<file path="src/rtl/interrupt_ack_sequencer.sv">
// PIC interrupt service sequencer: raises INT, tracks the two-pulse INTA handshake,
// owns the ISR and priority rotation, handles EOI. Optional automatic EOI: PIC_AUTO_EOI_EN.
module interrupt_ack_sequencer #(
  parameter logic [2:0] RESET_ROTATE = 3'd7
) (
  input  logic       clock,
  input  logic       reset,
  input  logic [7:0] interrupt,
  input  logic       interrupt_acknowledge_n,
  input  logic       end_of_interrupt,
  input  logic       eoi_specific,
  input  logic [2:0] eoi_level,
  input  logic       rotate_on_eoi,
  input  logic [4:0] vector_base,
  output logic       int_out,
  output logic [7:0] in_service_register,
  output logic [2:0] priority_rotate,
  output logic [7:0] vector_out,
  output logic       vector_valid
);

  typedef enum logic [1:0] {IDLE, PENDING, ACK1, ACK2} state_e;

  state_e     state_q, state_d;
  logic       int_q, int_d;
  logic [7:0] isr_q, isr_d;
  logic [2:0] rot_q, rot_d;
  logic [7:0] vec_q, vec_d;
  logic       vvalid_q, vvalid_d;
  logic [2:0] ack_q, ack_d;
  logic       spur_q, spur_d;
  logic       inta_prev_q;

  logic       fall, rise;
  logic [2:0] req_level;
  logic       eoi_found;
  logic [2:0] eoi_hi_level;
  logic [2:0] cand;
  logic [7:0] set_mask, clr_mask;

  assign fall = inta_prev_q & ~interrupt_acknowledge_n;
  assign rise = ~inta_prev_q & interrupt_acknowledge_n;

  always_comb begin
    req_level = 3'd0;
    for (int i = 7; i >= 0; i--) begin
      if (interrupt[i]) req_level = 3'(i);
    end
  end

  // Highest-priority in-service level, evaluated on the pre-update ISR.
  always_comb begin
    eoi_found    = 1'b0;
    eoi_hi_level = 3'd0;
    cand         = 3'd0;
    for (int k = 1; k <= 8; k++) begin
      cand = rot_q + 3'(k);
      if (!eoi_found && isr_q[cand]) begin
        eoi_found    = 1'b1;
        eoi_hi_level = cand;
      end
    end
  end

  always_comb begin
    state_d  = state_q;
    int_d    = int_q;
    rot_d    = rot_q;
    vec_d    = vec_q;
    vvalid_d = vvalid_q;
    ack_d    = ack_q;
    spur_d   = spur_q;
    set_mask = 8'h00;
    clr_mask = 8'h00;

    case (state_q)
      IDLE: begin
        if (|interrupt) begin
          int_d   = 1'b1;
          state_d = PENDING;
        end
      end
      PENDING: begin
        if (fall) begin
          int_d = 1'b0;
          if (|interrupt) begin
            ack_d               = req_level;
            set_mask[req_level] = 1'b1;
            spur_d              = 1'b0;
          end else begin
            ack_d  = 3'd7;
            spur_d = 1'b1;
          end
          state_d = ACK1;
        end
      end
      ACK1: begin
        if (fall) begin
          vec_d    = {vector_base, ack_q};
          vvalid_d = 1'b1;
          state_d  = ACK2;
        end
      end
      ACK2: begin
        if (rise) begin
          vvalid_d = 1'b0;
          state_d  = IDLE;
`ifdef PIC_AUTO_EOI_EN
          if (!spur_q) begin
            clr_mask[ack_q] = 1'b1;
            if (rotate_on_eoi) rot_d = ack_q;
          end
`endif
        end
      end
      default: state_d = IDLE;
    endcase

    // An explicit EOI takes precedence over the automatic one for rotation.
    if (end_of_interrupt) begin
      if (eoi_specific) begin
        clr_mask[eoi_level] = 1'b1;
        if (rotate_on_eoi) rot_d = eoi_level;
      end else if (eoi_found) begin
        clr_mask[eoi_hi_level] = 1'b1;
        if (rotate_on_eoi) rot_d = eoi_hi_level;
      end
    end

    isr_d = (isr_q & ~clr_mask) | set_mask;
  end

  always_ff @(posedge clock or posedge reset) begin
    if (reset) begin
      state_q     <= IDLE;
      int_q       <= 1'b0;
      isr_q       <= 8'h00;
      rot_q       <= RESET_ROTATE;
      vec_q       <= 8'h00;
      vvalid_q    <= 1'b0;
      ack_q       <= 3'd0;
      spur_q      <= 1'b0;
      inta_prev_q <= 1'b1;
    end else begin
      state_q     <= state_d;
      int_q       <= int_d;
      isr_q       <= isr_d;
      rot_q       <= rot_d;
      vec_q       <= vec_d;
      vvalid_q    <= vvalid_d;
      ack_q       <= ack_d;
      spur_q      <= spur_d;
      inta_prev_q <= interrupt_acknowledge_n;
    end
  end

  assign int_out             = int_q;
  assign in_service_register = isr_q;
  assign priority_rotate     = rot_q;
  assign vector_out          = vec_q;
  assign vector_valid        = vvalid_q;

endmodule

</file>
<file path="config.mk">
export PLATFORM = ihp-sg13g2
export DESIGN_NAME = interrupt_ack_sequencer
export DESIGN_NICKNAME = d
export VERILOG_FILES = /design/src/rtl/interrupt_ack_sequencer.sv
export SDC_FILE = /design/constraint.sdc
export NUM_CORES = 1
export LEC_CHECK = 0
export BUFFER_PORTS_ARGS = -buffer_cell sg13g2_buf_2
export CAP_MARGIN = 20
export CORE_MARGIN = 35
export CORE_UTILIZATION = 30
export CTS_CLUSTER_DIAMETER = 40
export DETAILED_ROUTE_END_ITERATION = 6
export PLACE_DENSITY = 0.45
export SETUP_SLACK_MARGIN = 0.3
export SYNTH_ARGS = -nofsm -noshare
export SYNTH_HDL_FRONTEND = slang
export SYNTH_SLANG_ARGS = --single-unit
export TNS_END_PERCENT = 100
</file>
<file path="constraint.sdc">
create_clock -name clock -period 3.3 [get_ports clock]
set_input_delay 0.66 -clock clock [delete_from_list [all_inputs] [get_ports clock]]
set_output_delay 0.66 -clock clock [all_outputs]
set_load 0.01 [all_outputs]
</file>
# --- After elaboration in Yosys (flattened, before gate mapping) ---
# Index checks and enable logic that the tools add are counted.
word_totals:
  register_bits: 27
  latchBits: 0
  ramBits: 0
  mem_bits_ro: 0
  input_bits: 22
  output_inout_bits: 21
  wordCells: 139
  mem_count: 0
op_classes:
  add_sub_neg: 7
  n_mul: 0
  n_div: 0
  order_cmp: 14
  n_eq_ne: 7
  n_shift: 0
  muxes: 68
  bitwise_logic: 7
  n_reduce_logical: 28
ops:
  columns: ["cell", "n"]
  rows:
  - ["$mux 3", 21]
  - ["$mux 8", 6]
  - ["$lt 3x4->1 const B", 11]
  - ["$bmux 1 s3", 8]
  - ["$mux 1", 23]
  - ["$add 3x3->3 const B", 4]
  - ["$logic_and 1x1->1", 10]
  - ["$demux 1 s3", 3]
  - ["$ge 3x1->1 const B", 3]
  - ["$reduce_and 3->1", 3]
  - ["$and 8x8->8", 1]
  - ["$mux 2", 4]
  - ["$ne 2x2->1 const B", 4]
  - ["$not 8->8", 1]
  - ["$or 8x8->8", 1]
  - ["$pmux 2 s4", 1]
  - ["$reduce_or 8->1", 1]
  - ["$logic_not 1->1", 7]
  - ["$add 3x2->3 const B", 2]
  - ["$reduce_bool 2->1", 3]
  - ["$eq 2x2->1 const B", 2]
  - ["$pmux 1 s2", 2]
  - ["$reduce_and 2->1", 2]
  - ["$reduce_and 4->1", 1]
  - ["other kinds (5)", 7]

# --- Logic depth before layout (Yosys ltp) ---
# Gate-level depths: netlist (run 1).
logic_depth:
  ltp_word: 35
  depth_mapped: 12
  mapped_depth_nobuf: 8

# --- Worst setup path after synthesis (run 1) ---
# OpenSTA, ideal clock, no wires.
synth_path:
  path_kind: "register to register"
  startpoint: "register rot_q[1], in the netlist priority_rotate[1]"
  endpoint: "register isr_q[1], in the netlist in_service_register[1]"
  setup_ns: 0.123
  t_arrival_ns: 1.608
  required_time_ns: 3.177
  path_slack_ns: 1.568
  stages_incl_launch_ff: 10
  path_buffers: 2
  period_less_slack_ns: 1.732
  cell_sequence: "dfrbpq_1 -> buf_16 -> buf_16 -> mux2_2 -> mux4_1 -> or4_1 -> a21o_1 -> a221oi_1 -> and4_1 -> o21ai_1"
synth_between:
  elab_chain_len: 35
  elab_cells_between_ends: 64
  cone_classes: "add/sub (7); order compare (2); mux (37); bitwise (3); reduce/logical (15)"
synth_lines:
  columns: ["item", "line_no", "source"]
  rows:
  - ["from (decl)", "27", "logic [2:0] rot_q, rot_d;"]
  - ["from (signal assigned)", "148", "rot_q <= rot_d;"]
  - ["$add 3x1->3", "57", "cand = rot_q + 3'(k);"]
  - ["$bmux 1 s3", "58", "if (!eoi_found && isr_q[cand]) begin"]
  - ["$mux 1 (implied by the code)", "58", null]
  - ["$mux 1", "58", null]
  - ["$logic_not 1->1", "58", null]
  - ["$logic_and 1x1->1", "58", null]
  - ["$mux 1", "58", null]
  - ["$logic_not 1->1", "58", null]
  - ["(+20 left out)", null, null]
  - ["$demux 1 s3", "125", "clr_mask[eoi_hi_level] = 1'b1;"]
  - ["$mux 8 *", "124", "end else if (eoi_found) begin"]
  - ["$mux 8 *", "121", "if (eoi_specific) begin"]
  - ["$mux 8 *", "120", "if (end_of_interrupt) begin"]
  - ["$not 8->8 *", "130", "isr_d = (isr_q & ~clr_mask) | set_mask;"]
  - ["$and 8x8->8 *", "130", null]
  - ["$or 8x8->8 *", "130", null]
  - ["named net isr_d[1]", "26", "logic [7:0] isr_q, isr_d;"]
  - ["to (signal assigned)", "147", "isr_q <= isr_d;"]
  - ["to (decl)", "26", null]
# Mark *: on every way through the listed nets, which the timed path passes. The rest lies on a longest branch. The select of a mux whose other input is x is not followed.
# A chain may end at the register's enable or synchronous reset.

# --- Worst setup path in the final report (run 1) ---
layout_path:
  startpoint: "register rot_q[0], in the netlist priority_rotate[0]"
  endpoint: "register isr_q[1], in the netlist in_service_register[1]"
# The elaborated chain is that of the path after synthesis.

==> summary.md, run 1 <==
| Metric | Value |
|---|---|
| Leakage power | `between 600 and 700 nW` |
| 1st-pass router iterations | `4` |
| Max VDD drop | `around 4.5 mV` |
| Commonest non-fill, non-tap cell in the layout | `buf_2` |
| Clock Path Buffers | `2` |
| Seq pwr share | `33.5%` |
| Main synth FF type | `dfrbpq_1` |
| Post-Synthesis Cells | `335` |
| Slew headroom | `between 80% and 90%` |
| Synthesis-to-finish area growth | `8.88%` |
| ANT cells | `0` |
| Port buffer count | `42` |
| Final Instance Area | `0.00514 mm^2` |
| Routed WL | `around 12 mm` |
| Row count | `32` |
| Post-synthesis sequential area ratio | `between 20% and 30%` |
| Tot GR Track Use | `4.03%` |
| Sink Count | `27` |
| Max-fanout violation count | `0` |
| Worst Hold End | `int_out` |
| Critical-path maximum fanout | `8` |
| Tcrit/Tclk final | `about 71%` |
| Top Usage Layer GRT | `Metal2` |
| Most frequent cells in the layout | `buf_2, o21ai_1, buf_1` |
| Hold Path Depth | `2` |
| # DRC | `0` |
| Number of top-level pins | `43` |
| Hold Crit Start | `int_out` |
| Vias in the first global route | `2695` |
| Logic pwr share | `roughly 60%` |
| Hold Buf Count CTS | `0` |
| Pin count of the biggest net entering global routing | `9` |
| Non-filler cells in the finished layout | `390` |
| DR iter-0 viols | `174` |
| Total CTS buffers | `5` |
| Wirelength per Cell | `slightly above 30 um` |
| Dpl hpwl | `about 10 mm` |
| Metal2 usage | `between 10% and 20%` |
| Syn avg cell area | `between 10 and 15 um^2` |
| Antenna viol nets, final | `0` |
| R2r worst-path depth | `11` |
| Fmax | `430 MHz` |
| Cells after DPL | `approximately 380` |
| R2r setup slk | `0.97 ns` |
| Cts repair resizes | `0` |
| Post-route core utilization | `about a third` |
| Outcome | `completed` |
| Global-route wire length before repair | `roughly 18 mm` |
| Net Count, Synth | `around 360` |
| Psw | `around 0.8 mW` |
| Vias/cell | `a little under 7` |
| Clock insertion delay at the later pin of the skew report | `roughly 0.20 ns` |
| Minimum clock period after layout | `roughly 2.3 ns` |
| Clock transition at path regs | `approximately 0.05 ns` |
| Core Box Area | `between 0.015 and 0.02 mm^2` |
| GR Util Metal3 | `6.38%` |
| Final #Nets | `roughly 410` |
| Share of post-route cells with drive strength above 1 | `12.3%` |
| Post-CTS Setup Bufs | `0` |
| DIE AREA | `0.0382 mm^2` |
| Switching Share | `about two fifths` |
| Worst Tran Pin Value | `~0.46 ns` |
| Total congestion overflow | `0` |
| CP endpoint kind | `flop` |
| Worst Clk Skew | `around 0.0067 ns` |
| Worst EP required | `approximately 3.4 ns` |
| Critical Path Source Type | `flop` |
| Die Y | `around 200 um` |
| CTS tree | `done` |
| YS warnings | `1` |
| Metal3 WL | `~5.4 mm` |
| Die Wd | `approximately 200 um` |
| HP Class | `reg -> reg` |
| Dpl cell area | `0.00506 mm^2` |
| Final hold vios | `0` |
| Clk pwr share | `6.5%` |
| Final Max Slew Viols | `0` |
| Initial core utilization | `a little under a third` |
| Internal | `about 1.2 mW` |
| Grt Metal4 use | `0.0672%` |
| # Taps | `0` |
| TNS Setup | `0 ns` |
| Power Dens Cells | `between 300 and 400 mW/mm^2` |
| Max-cap violations | `0` |
| Metal4 WL | `approximately 300 um` |
| RR Endpoint | `in_service_register[1]` |
| Arrival @ worst endpoint | `around 2.4 ns` |
| Initial antenna violation count | `0` |
| Placer Congestion | `about 0.50` |
| Clock Tree Root | `buf_4` |
| Count of unique library cells instantiated by Yosys | `31` |
| Metal2 Wirelength | `about 6.4 mm` |
| Number of synthesized register bits | `27` |
| Vias | `roughly 2.7k` |
| RSZ-0062 raised after global routing | `false` |
| Reg-to-reg startpoint | `priority_rotate[0]` |
| CTS H-Tree Depth | `2` |
| # setup viols final | `0` |
| Synth Cell Area | `roughly 0.0047 mm^2` |
| Critical Setup Path Class | `reg -> reg` |
## how the worst max path moves through the flow
stage	slack [ns]	startpoint	endpoint	depth (start not counted)
2_1_floorplan	1.57	priority_rotate[1]	in_service_register[1]	9
3_3_place_gp	0.95	priority_rotate[1]	priority_rotate[1]	10
3_5_place_dp	1.00	priority_rotate[0]	in_service_register[1]	12
4_1_cts	1.0	priority_rotate[0]	in_service_register[1]	12
5_1_grt	0.83	priority_rotate[0]	in_service_register[1]	12
6_report	0.97	priority_rotate[0]	in_service_register[1]	11
## Yosys cell counts (10+ instances only)
cell | n | area [um^2]
dfrbpq_1 | 27 | 1320
nor3_1 | 11 | 99.8
a221oi_1 | 13 | 189
a22oi_1 | 10 | 108
nor2_1 | 18 | 131
a21oi_1 | 18 | 163
nor2b_1 | 13 | 118
buf_1 | 19 | 138
nand2_1 | 22 | 160
inv_1 | 25 | 136
mux2_1 | 28 | 508
nand3_1 | 12 | 109
o21ai_1 | 38 | 345
nand2b_1 | 12 | 109
## worst max-delay path, cell delays in order (launching register included)
cell and delay [ns]:
dfrbpq_1 0.19, buf_1 0.14, buf_1 0.18, buf_1 0.20, buf_1 0.18, mux2_1 0.22, mux2_1 0.17, or4_1 0.22
a21o_1 0.16, a221oi_1 0.27, and4_1 0.22, o21ai_1 0.05
## cells by family (layout without fill, tap and decap cells)
group,after synthesis,after routing,share of synthesized area (%)
AOI/OAI and AO/OA,87,87,19.2
DFF,27,27,28.0
and+or+nand+nor,131,131,25.7
buffers and inverters,51,106,8.81
xor gates and xnor gates,2,2,0.615
muxes,37,37,17.6
## area by class of cell
type                    instances  area (um^2)
clock buffers                   5         72.6
clock inverters                 1         5.44
fillers                      1028        10000
inverters                      25          136
multi-input cells             257         2980
flip-flops and latches         27         1320
repair buffers                 75          621
## power groups by stage
stage               Clock (mW)  Sequential (mW)  Combinational [mW]
finish                   0.128            0.663                1.19
global route             0.142            0.676                1.30
CTS                      0.131            0.666                1.19
detailed placement           0            0.673                1.18
global placement             0            0.673                1.20
floorplan                    0            0.654               0.910
## registers in the layout, summed over array words and instances, names as in the netlist
name,count
in_service_register,8
vector_out,8
ack_q,3
priority_rotate,3
state_q,2
int_out,1
inta_prev_q,1
vector_valid,1
## stage by stage
stage / hold WS [ns] / total power, mW / setup WS, ns
after floorplan: 0.281 / 1.56 / 1.57
after global placement: 0.291 / 1.87 / 0.952
after detailed placement: 0.289 / 1.85 / 1.00
after CTS: 0.317 / 1.98 / 0.996
after global routing: 0.332 / 2.11 / 0.830
final: 0.311 / 1.98 / 0.972
## routing by layer
metal / share of wire [%] / up-vias
Metal2: 53 / 1246
Metal4: 2.5 / 0
Metal1: - / 1359
Metal3: 45 / 52
Metal5: 0 / -
Note: power is estimated with default switching activity, not from simulation.
==> run 2, diff against run 1 <==
Settings changed: PLACE_DENSITY 0.45 to 0.46.
Clock period 3.3 ns to 2.1 ns, I/O delays scaled along.
==> summary.md, run 2 (same netlist as run 1, synthesis figures left out) <==
| Metric | Value |
|---|---|
| Outcome | `completed` |
| Synthesis-to-finish area growth | `22.3%` |
| Max-fanout violation count | `0 (unchanged)` |
| Internal | `2.21 mW (+86%)` |
| ANT cells | `0 (unchanged)` |
| Initial core utilization | `31.1% (unchanged)` |
| Vias | `2864 (+7.8%)` |
| 1st-pass router iterations | `4 (unchanged)` |
| Crit path launch | `priority_rotate[1]` |
| Worst Setup EP | `priority_rotate[1]` |
| Worst EP required | `2.16 ns (-1.22 ns)` |
| Arrival @ worst endpoint | `1.92 ns (-0.49 ns)` |
| Hold Crit Start | `int_out` |
| Vias/cell | `6.57 (-3.6%)` |
| CP endpoint kind | `flop` |
| Critical-path maximum fanout | `6 (-2)` |
| Total congestion overflow | `0 (unchanged)` |
| HP Class | `reg -> reg` |
| Psw | `1.38 mW (+74%)` |
| Final Max Slew Viols | `0 (unchanged)` |
| Tcrit/Tclk final | `88.7% (+18 points)` |
| # DRC | `0 (unchanged)` |
| Clock Path Buffers | `2 (unchanged)` |
| # setup viols final | `0 (unchanged)` |
| R2r setup slk | `0.24 ns (-0.73 ns)` |
| Hold Buf Count CTS | `0 (unchanged)` |
| Leakage power | `605 nW (-5.2%)` |
| Max VDD drop | `10.3 mV (+130%)` |
| Worst Clk Skew | `0.00814 ns (+0.00147 ns)` |
| Most frequent cells in the layout | `buf_2, buf_1, o21ai_1` |
| CTS tree | `done` |
| Number of top-level pins | `43 (unchanged)` |
| Metal3 WL | `5.72 mm (+6.4%)` |
| Tot GR Track Use | `4.27% (+0.24 points)` |
| CTS H-Tree Depth | `2 (unchanged)` |
| Dpl hpwl | `10.3 mm (+4.9%)` |
| RR Endpoint | `priority_rotate[1]` |
| Slew headroom | `81.4% (-0.25 points)` |
| Row count | `32 (unchanged)` |
| Seq pwr share | `29.3% (-4.2 points)` |
| Dpl cell area | `0.00518 mm^2 (+2.3%)` |
| Initial antenna violation count | `0 (unchanged)` |
| Clock insertion delay at the later pin of the skew report | `0.20 ns (about the same)` |
| Switching Share | `38.4% (-1.6 points)` |
| Routed WL | `13.1 mm (+8.6%)` |
| Antenna viol nets, final | `0 (unchanged)` |
| Clk pwr share | `5.7% (-0.8 points)` |
| Share of post-route cells with drive strength above 1 | `21.6% (+9.3 points)` |
| Metal2 Wirelength | `6.96 mm (+9.0%)` |
| Fmax | `537 MHz (+25%)` |
| Reg-to-reg startpoint | `priority_rotate[1]` |
| Commonest non-fill, non-tap cell in the layout | `buf_2` |
| Pin count of the biggest net entering global routing | `9 (unchanged)` |
| Final hold vios | `0 (unchanged)` |
| R2r worst-path depth | `13 (+2)` |
| DIE AREA | `0.0382 mm^2 (unchanged)` |
| Vias in the first global route | `2840 (+5.4%)` |
| Clock transition at path regs | `0.05 ns (about the same)` |
| Final #Nets | `459 (+11%)` |
| Critical Setup Path Class | `reg -> reg` |
| Final Instance Area | `0.00577 mm^2 (+12%)` |
| Critical Path Source Type | `flop` |
| Port buffer count | `42 (unchanged)` |
| Power Dens Cells | `621 mW/mm^2 (+61%)` |
| # Taps | `0 (unchanged)` |
| DR iter-0 viols | `128 (-26%)` |
| Global-route wire length before repair | `19.3 mm (+5.9%)` |
| Max-cap violations | `0 (unchanged)` |
| Die Y | `195 um (unchanged)` |
| Clock Tree Root | `buf_4` |
| Worst Tran Pin Value | `0.466 ns (+0.00627 ns)` |
| Total CTS buffers | `5 (unchanged)` |
| Post-route core utilization | `38.1% (+4.2 points)` |
| Minimum clock period after layout | `1.86 ns (-0.466 ns)` |
| Total power | `3.58 mW (+81%)` |
| Wirelength per Cell | `30.0 um (-2.9%)` |
| Placer Congestion | `0.514 (+2.2%)` |
| Metal4 WL | `415 um (+39%)` |
| Logic pwr share | `65.1% (+5.1 points)` |
| Sink Count | `27 (unchanged)` |
| Core Box Area | `0.0152 mm^2 (unchanged)` |
| Die Wd | `195 um (unchanged)` |
| RSZ-0062 raised after global routing | `true` |
[run 2: routing by layer]
layer	share of wire [%]	global-route usage, %
Metal3	44	6.89
Metal2	53	10.6
Metal5	0	0
Metal4	3.2	0
[run 2: power groups by stage]
stage / clock network [mW] / registers, mW / logic, mW
after floorplan: 0 / 1.03 / 1.43
after global placement: 0 / 1.05 / 1.95
after detailed placement: 0 / 1.05 / 1.93
after CTS: 0.210 / 1.05 / 2.10
after global routing: 0.228 / 1.07 / 2.51
final: 0.203 / 1.05 / 2.33
[run 2: critical path: stages, from the launching register on]
cell      delay [ns]
dfrbpq_2        0.20
buf_8           0.09
buf_16          0.07
mux2_2          0.17
buf_1           0.09
nor4_2          0.04
buf_1           0.08
nor4_2          0.20
o21ai_1         0.15
a21o_1          0.14
a22oi_1         0.16
buf_1           0.13
nand2_2         0.08
o21ai_1         0.12
[run 2: worst min-delay path by stage]
stage	endpoint	slack (ns)	depth (start not counted)
after floorplan	ack_q[0]	0.28	2
after global placement	vector_valid	0.30	2
after detailed placement	int_out	0.29	2
after CTS	vector_valid	0.32	2
after global routing	vector_out[3]	0.34	1
final	int_out	0.31	2
[run 2: timing repair]
action                     in CTS  in global routing
setup buffers                  16                 16
setup endpoints to repair      11                 11
gates resized for setup        26                 25
pin swaps                      14                 19
[run 2: final cells by class]
cell class              count  area [um^2]
fillers                  1024         9380
multi-input cells         257         3060
flip-flops and latches     27         1330
repair buffers            121         1160
inverters                  25          142
clock buffers               5         72.6
clock inverters             1         5.44
[run 2: metrics by stage]
| step | TNS, ns | hold slack, ns | std cells | setup slack, ns |
|---|---|---|---|---|
| 2_1_floorplan | 0 | 0.281 | 335 | 0.368 |
| 4_1_cts | 0 | 0.316 | 420 | 0.293 |
| 5_1_grt | 0 | 0.337 | 436 | 0.133 |
| 3_3_place_gp | 0 | 0.297 | 398 | 0.00728 |
| 3_5_place_dp | -0.00457 | 0.292 | 398 | -0.00457 |
| 6_report | 0 | 0.314 | 436 | 0.238 |
